[src/rtl/fir_decimator.sv]
// ---------------------------------------------------------------------------
// fir_decimator -- keep-one-in-N sample decimator with frame alignment.
//
// Keeps the input beat at phase 0 of each N-beat group, plus every tlast beat,
// and restarts the phase after tlast so each frame begins with a kept sample.
// Kept beats go through a 2-entry FIFO whose head drives the output stream.
//
// Ports
//   clk                input   rising-edge clock
//   reset              input   synchronous, active-high reset
//   s_axis_dec_tdata   input   DATA_WIDTH  input sample
//   s_axis_dec_tvalid  input   input beat valid
//   s_axis_dec_tlast   input   last sample of input frame
//   s_axis_dec_tready  output  block can accept a beat
//   m_axis_dec_tdata   output  DATA_WIDTH  decimated sample (FIFO head)
//   m_axis_dec_tvalid  output  FIFO not empty
//   m_axis_dec_tlast   output  last decimated sample of frame
//   m_axis_dec_tready  input   downstream can accept a beat
//   frame_count        output  16  frames completed at the output, wrapping
// ---------------------------------------------------------------------------
module fir_decimator #(
  parameter int DATA_WIDTH   = 16,
  parameter int DECIM_FACTOR = 4
) (
  input  logic                  clk,
  input  logic                  reset,
  input  logic [DATA_WIDTH-1:0] s_axis_dec_tdata,
  input  logic                  s_axis_dec_tvalid,
  input  logic                  s_axis_dec_tlast,
  output logic                  s_axis_dec_tready,
  output logic [DATA_WIDTH-1:0] m_axis_dec_tdata,
  output logic                  m_axis_dec_tvalid,
  output logic                  m_axis_dec_tlast,
  input  logic                  m_axis_dec_tready,
  output logic [15:0]           frame_count
);

  localparam int PHASE_W = (DECIM_FACTOR > 1) ? $clog2(DECIM_FACTOR) : 1;
  localparam logic [PHASE_W-1:0] PHASE_MAX = PHASE_W'(DECIM_FACTOR - 1);

  typedef struct packed {
    logic                  last;
    logic [DATA_WIDTH-1:0] data;
  } beat_t;

  // FIFO: head_q is the entry on the output, tail_q the one behind it.
  beat_t               head_q, head_d;
  beat_t               tail_q, tail_d;
  logic [1:0]          count_q, count_d;
  logic [PHASE_W-1:0]  phase_q, phase_d;
  logic [15:0]         frame_q, frame_d;

  logic  s_fire, m_fire, keep, push;
  beat_t in_beat;

  // Ready depends only on registered occupancy and reset, never on the
  // downstream ready, so no combinational path crosses the block.
  assign s_axis_dec_tready = !reset && (count_q != 2'd2);
  assign m_axis_dec_tvalid = !reset && (count_q != 2'd0);
  assign m_axis_dec_tdata  = reset ? '0   : head_q.data;
  assign m_axis_dec_tlast  = reset ? 1'b0 : head_q.last;
  assign frame_count       = frame_q;

  assign s_fire  = s_axis_dec_tvalid && s_axis_dec_tready;
  assign m_fire  = m_axis_dec_tvalid && m_axis_dec_tready;
  assign keep    = (phase_q == '0) || s_axis_dec_tlast;
  assign push    = s_fire && keep;
  assign in_beat = '{last: s_axis_dec_tlast, data: s_axis_dec_tdata};

  always_comb begin
    // NOTE: every always_comb output gets a default first so no path
    // through the block leaves it unassigned (which would infer a latch).
    phase_d = phase_q;
    head_d  = head_q;
    tail_d  = tail_q;
    count_d = count_q;
    frame_d = frame_q;

    // tlast restarts the phase so the next frame opens with a kept beat.
    if (s_fire) begin
      if (s_axis_dec_tlast || (phase_q == PHASE_MAX)) phase_d = '0;
      else                                            phase_d = phase_q + 1'b1;
    end

    // Discarded beats do not touch the FIFO; a pop still proceeds.
    unique case ({push, m_fire})
      2'b10: begin
        if (count_q == 2'd0) head_d = in_beat;
        else                 tail_d = in_beat;
        count_d = count_q + 2'd1;
      end
      2'b01: begin
        head_d  = tail_q;
        count_d = count_q - 2'd1;
      end
      // Push is only possible below 2 entries and pop needs at least 1, so
      // this is the single-entry case: the new beat replaces the head.
      2'b11: head_d = in_beat;
      default: ;
    endcase

    if (m_fire && head_q.last) frame_d = frame_q + 16'd1;
  end

  always_ff @(posedge clk) begin
    if (reset) begin
      // NOTE: the FIFO storage is reset too (it is only two words), so the
      // output data reads zero after reset instead of stale contents.
      head_q  <= '0;
      tail_q  <= '0;
      count_q <= 2'd0;
      phase_q <= '0;
      frame_q <= 16'd0;
    end else begin
      // NOTE: sequential state uses non-blocking assignments so all
      // registers update together from the values sampled at the edge.
      head_q  <= head_d;
      tail_q  <= tail_d;
      count_q <= count_d;
      phase_q <= phase_d;
      frame_q <= frame_d;
    end
  end

endmodule

[config.mk]
export PLATFORM = asap7
export DESIGN_NAME = fir_decimator
export DESIGN_NICKNAME = d
export VERILOG_FILES = /design/src/rtl/fir_decimator.sv
export SDC_FILE = /design/constraint.sdc
export NUM_CORES = 1
export LEC_CHECK = 0
export BUFFER_PORTS_ARGS = -buffer_cell BUFx4_ASAP7_75t_R
export CAP_MARGIN = 15
export CORE_UTILIZATION = 60
export CORNER = BC
export CTS_CLUSTER_SIZE = 14
export DETAILED_ROUTE_END_ITERATION = 16
export MAX_ROUTING_LAYER = M5
export PLACE_DENSITY = 0.95
export REMOVE_ABC_BUFFERS = 1
export SETUP_SLACK_MARGIN = 2.0
export SLEW_MARGIN = 5
export SYNTH_ARGS = -nofsm -noshare
export SYNTH_HDL_FRONTEND = slang
export SYNTH_SLANG_ARGS = --single-unit
export TNS_END_PERCENT = 1
[constraint.sdc]
# times in ps, capacitances in fF
create_clock -name clk -period 420 [get_ports clk]
set_input_delay 42 -clock clk [delete_from_list [all_inputs] [get_ports clk]]
set_output_delay 42 -clock clk [all_outputs]
set_load 1 [all_outputs]
# After elaboration in Yosys (flattened, before gate mapping)
# Index checks and enable logic that the tools add are counted.
[word_totals] output_inout_bits=35 input_bits=21 register_bits=54
[op_classes] n_bitwise=1 n_addsub=4 reduce_logical=16 eq_ne=6 n_mux=6
[op_table] cell="$pmux 17 s3" count=1
[op_table] cell="$mux 17" count=1
[op_table] cell="$add 16x1->16 const B" count=1
[op_table] cell="$mux 16" count=1
[op_table] cell="$eq 2x2->1 const B" count=3
[op_table] cell="$logic_and 1x1->1" count=6
[op_table] cell="$add 2x1->2 const B" count=2
[op_table] cell="$logic_not 2->1" count=2
[op_table] cell="$ne 2x2->1 const B" count=2
[op_table] cell="$pmux 2 s2" count=1
[op_table] cell="$reduce_and 2->1" count=2
[op_table] cell="$reduce_bool 2->1" count=2
[op_table] cell="$reduce_bool 3->1" count=1
[op_table] cell="$eq 2x1->1 const B" count=1
[op_table] cell="$logic_or 1x1->1" count=2
[op_table] cell="$mux 2" count=1
[op_table] cell="$sub 2x1->2 const B" count=1
[op_table] cell="$logic_not 1->1" count=1
[op_table] cell="$mux 1" count=1
[op_table] cell="$not 1->1" count=1

# Depth between registers and ports, before layout
# Gate-level depths: netlist of run 1.
[depth] word_depth=7 ltp_mapped=7 mapped_depth_nobuf=6

# Worst setup path before layout of run 1
# Ideal clock, no wire load.
[synth_path] kind="register -> register" startpoint="register frame_q[1] (netlist: frame_count[1])" endpoint="register frame_q[15] (netlist: frame_count[15])" stages_incl_launch_ff=7 path_slack_ps=206.1 n_path_buf=1 setup_ps=15.2 arrival_ps=198.7 path_cell_list="DFFHQNx1 -> OR4x1 -> OR5x1 -> BUFx3 -> OR5x1 -> OAI21x1 -> AND3x2"
[synth_between] elab_chain_cells=1
[synth_rtl] item="start, declared" line="51" source="logic [15:0] frame_q, frame_d;"
[synth_rtl] item="start signal, assigned" line="121" source="frame_q <= frame_d;"
[synth_rtl] item="$add 16x1->16" line="102" source="if (m_fire && head_q.last) frame_d = frame_q + 16'd1;"
# Every way passes these cells.
# A chain may end at the register's enable or synchronous reset.

# Worst setup path after layout of run 1
[layout_path] startpoint="register phase_q[0]" endpoint="register tail_q[9] in the netlist's numbering"
[layout_between] elab_chain_cells=5
[layout_rtl] item="start, declared" line="50" source="logic [PHASE_W-1:0] phase_q, phase_d;"
[layout_rtl] item="start signal, assigned" line="120" source="phase_q <= phase_d;"
[layout_rtl] item="$logic_not 2->1" line="66" source="assign keep = (phase_q == '0) || s_axis_dec_tlast;"
[layout_rtl] item="$logic_or 1x1->1" line="66"
[layout_rtl] item="$logic_and 1x1->1" line="67" source="assign push = s_fire && keep;"
[layout_rtl] item="$eq 2x2->1" line="86" source="unique case ({push, m_fire})"
[layout_rtl] item="$reduce_and 2->1 (no line)"
[layout_rtl] item="end signal, assigned" line="118" source="tail_q <= tail_d;"
[layout_rtl] item="end, declared" line="48" source="beat_t tail_q, tail_d;"
# Every way passes these cells.

==> flow_summary.toml, run 1 <==
[yosys]
yosysTopAreaCell = "DFFHQNx1"
synth.top_cells.by_area = "DFFHQNx1, OA211x2, AO211x2, NAND2x1, INVx1"
synth-seq-cells = 54
syn_avg_cell_area_um2 = 0.1327
yosysWarnings = 1
ys_types = 29
syn_inst = 298
ys_async_sr_fraction_pct = 0
netlist_area_um2 = 39.56
synth.most_common_cell = "DFFHQNx1"
synth.top_cell.area_share_pct = 39.81
dominantRegCellSynth = "DFFHQNx1"
yosys-top-cells-count = "DFFHQNx1, INVx1, OA211x2"
ys_seq_area_share_pct = 39.81

[critical_path]
r2r_slack_ps = 134
cp_num_buf_inv = 2
critPathMaxFanout = 34
cpMaxStageDelayCell = "OR5x1"
cp.depth = 6
critPathTopFamily = "simple AND/OR/NAND/NOR gates"
cpPeakStageDelay_ps = 106
cp_data_arrival_time_ps = 318
crit_end = "tail_q[9]$_SDFFE_PP0P_"
cp_cell_sequence = "AO21x1, BUFx3, INVx1, OR5x1, NAND2x1, OA211x2"
cp-start-kind = "flip-flop"
r2r_end = "tail_q[9]$_SDFFE_PP0P_"
r2r-start = "phase_q[0]$_SDFFE_PP0P_"
crit_start = "phase_q[0]$_SDFFE_PP0P_"
criticalPathCategory = "reg -> reg"
required_ps = 452
cp-end-kind = "flip-flop"
reg2reg_depth = 6

[placement]
io_buffer_count = 55
place_congestion = 0.5506
dp.cells = 393
place.detailed.hpwl_um = 485

[outcome]
outcome = "completed"

[cells_and_area]
drive_gt1_share_pct = 41.64
antenna_cells = 0
multi_input_area_um2 = 20.40
fillers = 319
area_delta_synth_final_pct = 16.40
finalNetCount = 363
register_area_um2 = 15.75
final_cells = 399

[global_route]
grt_max_degree = 36
grt.overflow.total = 0
grt_use_total_pct = 10.94
grt_pass1_vias = 2616
grt_pass1_wl_mm = 1.122

[die]
start_util_pct = 62.79
die_area_um2 = 102.4
fp.dieH_um = 10.12
io_pins = 56
die_w_um = 10.12
coreArea_um2 = 63.00
num_rows = 29

[detailed_routing]
wl_m4_um = 46
drcViolationCount = 0
drtPass1Iterations = 3
wl_per_cell_um = 1.692
ant_nets = 0
wl_m2_um = 250
routed_via_density = 6.752
drt-initial-drc-count = 41
dr_wl_m3_um = 339
wl_um = 675
vias = 2694

[power_and_ir_drop]
ir_worst_vdd_mv = 2.035
power.leakage_nw = 28.97
power_density_nw_per_um2 = 8876

[timing]
worstMarginPinSlew_ps = 208.0
setup_viol = 0
fin_crit_sh_pct = 68.01
max_slew_margin_pct = 35.00
rsz0062_at_grt = "false"
clock_skew_ps = 3.869
slew_violations = 0
period_needed_ps = 285.6
max_freq_mhz = 3501
hold_violations = 0
tns_ps = 0

[clock_tree]
cts_resized = 0
cts_root_buf = "BUFx2"
path_clk_slew_ps = 33
clk_latency_ps = 42
cts_buffer_depth = 2
cts_tree = "built"
htreeDepth = 2
postCtsSetupRepairBufs = 0
ctsHoldBuffers = 0
cts.sinks = 54
cts_made_buffers = 5

[hold_path]
hold_path.class = "in -> reg"
hp-start = "s_axis_dec_tdata[5]"

[job]
cap_violations = 0
cell families (layout without fill, tap and decap cells):
| family | after synthesis | after routing | synth area share, % |
|---|---|---|---|
| compound gates | 81 | 81 | 27.05 |
| xor+xnor | 8 | 8 | 3.281 |
| buf+inv | 64 | 107 | 8.625 |
| flops | 54 | 54 | 39.81 |
| simple gates | 91 | 91 | 21.23 |
state kept, by name (all words and copies together), names as in the netlist:
register / count
count_q: 2
head_q: 17
frame_count: 16
tail_q: 17
phase_q: 2
worst min path at each step:
| stage | slack, ps | end | depth (start not counted) |
|---|---|---|---|
| after floorplan | 37 | frame_count[9]$_SDFFE_PP0P_ | 1 |
| after global placement | 47 | frame_count[4]$_SDFFE_PP0P_ | 2 |
| after detailed placement | 48 | frame_count[3]$_SDFFE_PP0P_ | 2 |
| after CTS | 23 | tail_q[1]$_SDFFE_PP0P_ | 2 |
| after global routing | 21 | tail_q[14]$_SDFFE_PP0P_ | 2 |
| final | 23 | tail_q[5]$_SDFFE_PP0P_ | 2 |
area by class of cell:
cell class              instances  area share [%]
clock buffers                   6           1.045
inverters                      44           4.212
multi-input cells             180           44.30
flip-flops and latches         54           34.20
well taps                      58           3.673
repair buffers                 57           12.57
worst register-to-register path: stages, from the launching register on:
cell,delay [ps]
DFFHQNx1,46
AO21x1,16
BUFx3,30
INVx1,15
OR5x1,106
NAND2x1,40
OA211x2,24
cell usage in the layout, fill, tap and decap left out, types with 3 or more instances in the layout:
master	count
BUFx4	55
DFFHQNx1	54
NOR2x1	20
OAI21x1	3
OA21x2	4
OR2x2	3
OR5x1	6
INVx1	43
OR4x1	3
OR3x1	8
BUFx2	5
AO21x1	21
NAND2x1	24
OA211x2	34
XNOR2x2	7
AO211x2	16
AND3x1	11
AND2x2	9
report_power, final:
part           internal [mW]  total [mW]  switching [mW]
combinational         0.0531      0.0982          0.0451
sequential             0.221       0.231          0.0101
clock                 0.0221      0.0796          0.0576
per-layer routing:
layer | share of wire, % | global-route usage [%] | vias to the layer above
M1 | - | - | 1098
M2 | 37 | 17.72 | 1407
M3 | 50 | 17.42 | 147
M4 | 6.8 | 2.028 | 42
M5 | 5.8 | 3.635 | 0
M6 | 0 | - | 0
M7 | 0 | - | -
per-stage QoR:
step                hold slack [ps]  util (%)  power (mW)  setup slack [ps]  cell area, um^2
floorplan                     37.26         -      0.3058             138.2            38.08
global placement              47.10     72.32      0.3355             131.0            45.56
detailed placement            47.98     72.32      0.3368             129.1            45.56
CTS                           22.86     73.08      0.4101             143.2            46.04
global route                  21.28     73.08      0.4191             126.8            46.04
finish                        23.34     73.08      0.4087             134.4            46.04
(Power assumes the default switching activity.)
==> run 2: changes to the inputs <==
ABC_AREA = 1   (was unset)
CORE_UTILIZATION = 52   (was 60)
PLACE_DENSITY = 0.88   (was 0.95)
clock period = 250 ps   (was 420 ps; I/O delays follow)
==> flow_summary.toml, run 2 <==
[placement]
dp_slack_ps = 25.00
place_congestion = 0.5890
io_buffer_count = 55
place.detailed.hpwl_um = 590.2
placed_area_um2 = 52.72

[die]
io_pins = 56
num_rows = 34
die_w_um = 11.38
fp.dieH_um = 11.38
start_util_pct = 53.32
die_area_um2 = 129.4
coreArea_um2 = 85.76

[detailed_routing]
drcViolationCount = 0
wl_per_cell_um = 1.489
ant_nets = 0
routed_via_density = 5.973
drt-initial-drc-count = 31
drtPass1Iterations = 2
vias = 3154
wl_um = 786

[yosys]
netlist_area_um2 = 45.72
dominantRegCellSynth = "DFFHQNx1"
synth.top_cells.by_area = "DFFHQNx1, NOR2x1, OAI21x1, NAND2x1, AOI21x1"
syn_avg_cell_area_um2 = 0.1181
synth.most_common_cell = "NOR2x1"
ys_async_sr_fraction_pct = 0
yosysWarnings = 1
yosys-top-cells-count = "NOR2x1, INVx1, DFFHQNx1"
yosysTopAreaCell = "DFFHQNx1"
synth-seq-cells = 54
ys_seq_area_share_pct = 34.44
synth.top_cell.area_share_pct = 34.44
ys_types = 25
syn_inst = 387

[cells_and_area]
register_area_um2 = 15.75
finalNetCount = 481
design_area_um2 = 54.59
drive_gt1_share_pct = 29.13
final_common_cell = "NOR2x1"
fillers = 462
final_cell_mix = "NOR2x1, INVx1, BUFx4, DFFHQNx1, NAND2x1"
area_delta_synth_final_pct = 19.39
antenna_cells = 0
multi_input_area_um2 = 25.53

[power_and_ir_drop]
seq_power_share_pct = 51.1
p_int_mw = 0.5100
switchingPower_mw = 0.2499
pwr-share-clk_pct = 18.9
power_density_nw_per_um2 = 13920
power.leakage_nw = 33.16
ir_worst_vdd_mv = 4.384
pwr-share-comb_pct = 30.1
sw_frac_of_total_pct = 32.89

[global_route]
grt_pass1_vias = 3189
grt_use_total_pct = 10.36
grt_pass1_wl_mm = 1.356
grt.overflow.total = 0
grt_max_degree = 39

[clock_tree]
htreeDepth = 2
clk_latency_ps = 43
cts_tree = "built"
cts.sinks = 54
cts_made_buffers = 5
cts_buffer_depth = 2
path_clk_slew_ps = 36
cts_root_buf = "BUFx2"

[timing]
period_needed_ps = 235.5
rsz0062_at_grt = "false"
clock_skew_ps = 4.165
tns_ps = 0
hold_violations = 0
layout_setup_ws_ps = 14.49
max_freq_mhz = 4246
setup_viol = 0
fin_crit_sh_pct = 94.20
max_slew_margin_pct = 60.50
slew_violations = 0
worstMarginPinSlew_ps = 126.4

[critical_path]
cp_cell_sequence = "INVx1, OA21x2, NAND2x2, NOR2x1, NAND3x1, BUFx3, AND2x2, NOR2x1"
required_ps = 282
cp-end-kind = "flip-flop"
crit_top_cell = "NOR2x1"
critPathTopFamily = "simple AND/OR/NAND/NOR gates"
cpMaxStageDelayCell = "DFFHQNx1"
critPathMaxFanout = 34
cp-start-kind = "flip-flop"
cp_num_buf_inv = 2
criticalPathCategory = "reg -> reg"
cp_data_arrival_time_ps = 268
cpPeakStageDelay_ps = 60

[hold_path]
hold_path.class = "in -> reg"

[job]
cap_violations = 0

[outcome]
outcome = "completed"
## run 2: cell types whose count changed in the layout (fill, tap and decap cells not counted), sizes merged, moves of 25 or more
cell	delta
OA211	-32
OAI21	+41
AOI21	+25
NAND2	+27
NOR2	+52
BUF	+27
## run 2: worst paths after layout
kind | from | end | slack (ps) | cells after the start
setup / recovery | count_q[0]$_SDFFE_PP0P_ | tail_q[8]$_SDFFE_PP0P_ | 14 | 8
hold / removal | reset | count_q[0]$_SDFFE_PP0P_ | 9 | 3
hold reg to reg | frame_count[3]$_SDFFE_PP0P_ | frame_count[3]$_SDFFE_PP0P_ | 42 | 1
setup reg to reg | count_q[0]$_SDFFE_PP0P_ | tail_q[8]$_SDFFE_PP0P_ | 14 | 8
## run 2: metal layers
metal | wire [um] | global-route usage (%)
M2 | 294 | 16.64
M7 | 0 | -
M4 | 61 | 2.491
M5 | 19 | 1.490
M3 | 410 | 17.69
M6 | 0 | -
## run 2: power groups by stage
stage	Sequential [mW]	Combinational, mW	Clock [mW]
floorplan	0.399	0.173	0
global placement	0.400	0.221	0
detailed placement	0.401	0.223	0
CTS	0.388	0.230	0.146
global route	0.390	0.240	0.153
finish	0.388	0.229	0.143
## run 2: cell type report
cell class	count	area share [%]
Multi-Input combinational cell	252	46.77
Timing Repair Buffer	84	14.56
Tap cell	68	3.632
Clock buffer	6	0.8814
Clock inverter	1	0.1335
Inverter	63	5.182
Sequential cell	54	28.85
## run 2: logic make-up (layout without fill, tap and decap cells)
kind of cell / count (synthesis) / in the layout / share of synthesized area (%)
flip-flops: 54 / 54 / 34.44
AO/OA/AOI/OAI: 86 / 86 / 21.33
XOR/XNOR: 1 / 1 / 0.3508
buffers and inverters: 81 / 154 / 9.726
AND/OR/NAND/NOR: 165 / 165 / 34.15
## run 2: metrics by stage
stage	std cells	utilization [%]	power (mW)	hold slack [ps]
after floorplan	369	-	0.5713	19.73
after global placement	503	61.48	0.6215	39.24
after detailed placement	503	61.48	0.6240	40.42
after CTS	527	63.57	0.7634	0.2703
final	528	63.65	0.7599	9.155
after global routing	528	63.65	0.7831	7.362
## run 2: what timing repair did
action | in CTS | in global routing
hold endpoints to repair | 17 | 1
resized for setup | 0 | 0
hold buffers | 17 | 1
setup buffers | 0 | 0
## run 2: worst min-delay path, delay by kind of cell
kind                   cells  cell delay, ps
buffers and inverters      2              30
AOI/OAI and AO/OA          1               8
==> run 3: changes to the inputs <==
ABC_AREA = unset   (was 1)
CORE_UTILIZATION = 51   (was 52)
==> flow_summary.toml, run 3 (synthesized netlist as in run 1, its figures left out) <==
[outcome]
outcome = "completed"

[critical_path]
reg2reg_depth = 5
cpMaxStageDelayCell = "DFFHQNx1"
crit_start = "frame_count[0]$_SDFFE_PP0P_"
required_ps = 287
crit_end = "frame_count[15]$_SDFFE_PP0P_"
crit_top_cell = "OR5x1"
cp_cell_sequence = "OR4x1, OR5x1, OR5x1, OAI21x1, AND3x2"
cp_data_arrival_time_ps = 262
cp-start-kind = "flip-flop"
critPathTopFamily = "simple AND/OR/NAND/NOR gates"
cp.depth = 5
r2r_end = "frame_count[15]$_SDFFE_PP0P_"
cp-end-kind = "flip-flop"
cpPeakStageDelay_ps = 53
r2r-start = "frame_count[0]$_SDFFE_PP0P_"
cp_num_buf_inv = 0
critPathMaxFanout = 9
criticalPathCategory = "reg -> reg"
r2r_slack_ps = 25

[detailed_routing]
wl_per_cell_um = 1.674
ant_nets = 0
drcViolationCount = 0
drtPass1Iterations = 3
wl_um = 698
routed_via_density = 6.679
drt-initial-drc-count = 105
vias = 2785

[die]
num_rows = 32
die_w_um = 10.81
die_area_um2 = 116.8
io_pins = 56
start_util_pct = 52.33
coreArea_um2 = 75.58
fp.dieH_um = 10.81

[clock_tree]
path_clk_slew_ps = 37
clk_latency_ps = 43
postCtsSetupRepairBufs = 0
cts_made_buffers = 5
htreeDepth = 2
cts.sinks = 54
cts_tree = "built"
cts_root_buf = "BUFx2"
cts_buffer_depth = 2

[power_and_ir_drop]
pwr-share-comb_pct = 23.3
seq_power_share_pct = 51.1
power_density_nw_per_um2 = 15830
ir_worst_vdd_mv = 4.260
sw_frac_of_total_pct = 26.51
p_int_mw = 0.5544
finalPower_mw = 0.7544
switchingPower_mw = 0.2000
power.leakage_nw = 30.76
pwr-share-clk_pct = 25.5

[cells_and_area]
final_cell_mix = "BUFx4, DFFHQNx1, INVx1, OA211x2, NAND2x1"
multi_input_area_um2 = 20.40
antenna_cells = 0
drive_gt1_share_pct = 43.63
area_delta_synth_final_pct = 20.49
register_area_um2 = 15.75
finalNetCount = 373
design_area_um2 = 47.66
fillers = 386
final_common_cell = "BUFx4"

[global_route]
grt.overflow.total = 0
grt_pass1_wl_mm = 1.158
grt_pass1_vias = 2766
grt_use_total_pct = 9.882
grt_max_degree = 35

[hold_path]
hold_path.class = "in -> reg"

[placement]
io_buffer_count = 55
place.detailed.hpwl_um = 515.2
dp_slack_ps = 23.60
placed_area_um2 = 46.64
place_congestion = 0.5668

[timing]
clock_skew_ps = 4.373
fin_crit_sh_pct = 89.93
max_slew_margin_pct = 73.75
rsz0062_at_grt = "false"
max_freq_mhz = 4448
setup_viol = 0
worstMarginPinSlew_ps = 84.00
period_needed_ps = 224.8
layout_setup_ws_ps = 25.18
whs_ps = 4.160
hold_violations = 0
slew_violations = 0

[job]
cap_violations = 0
run 3: what timing repair did:
action / 4_1_cts / 5_1_grt
hold endpoints to repair: 2 / 0
hold buffers: 1 / 0
gates resized for setup: 0 / 0
run 3: routing by layer:
layer | GRT usage [%] | vias up | wire [um]
M7 | - | - | 0
M5 | 2.852 | 0 | 40
M2 | 16.17 | 1473 | 254
M6 | - | 0 | 0
M1 | - | 1120 | -
M3 | 15.99 | 147 | 349
M4 | 1.818 | 45 | 53
run 3: worst register-to-register path: cells and delay by family, from the launching register on:
kind            cells  stage delay, ps
simple gates        4             154
flops               1              53
compound gates      1              12
run 3: worst min-delay path by stage:
stage                                     from                     endpoint  slack, ps  cells after the start
final                      s_axis_dec_tdata[2]       tail_q[2]$_SDFFE_PP0P_          4                      2
after global routing      s_axis_dec_tdata[14]      tail_q[14]$_SDFFE_PP0P_          2                      2
after CTS                  s_axis_dec_tdata[2]       tail_q[2]$_SDFFE_PP0P_          5                      2
after detailed placement                 reset  frame_count[9]$_SDFFE_PP0P_         47                      2
after global placement                   reset  frame_count[9]$_SDFFE_PP0P_         47                      2
after floorplan                          reset  frame_count[9]$_SDFFE_PP0P_         20                      1
run 3: power by group through the flow:
stage	clock (mW)	sequential [mW]	combinational, mW
finish	0.193	0.386	0.176
CTS	0.195	0.386	0.176
floorplan	0	0.399	0.115
global placement	0	0.398	0.174
global route	0.203	0.387	0.183
detailed placement	0	0.399	0.175
run 3: area by class of cell:
type / instances / area share, %
Clock buffer: 7 / 1.835
Sequential cell: 54 / 33.04
Tap cell: 64 / 3.916
Inverter: 44 / 4.069
Multi-Input combinational cell: 180 / 42.80
Clock inverter: 1 / 0.1530
Timing Repair Buffer: 67 / 14.19
run 3: metrics by stage:
step	std cells	TNS, ps	utilization (%)
floorplan	278	-541.4	-
global placement	408	0	61.71
detailed placement	408	0	61.71
CTS	417	0	63.06
global route	417	0	63.06
finish	417	0	63.06
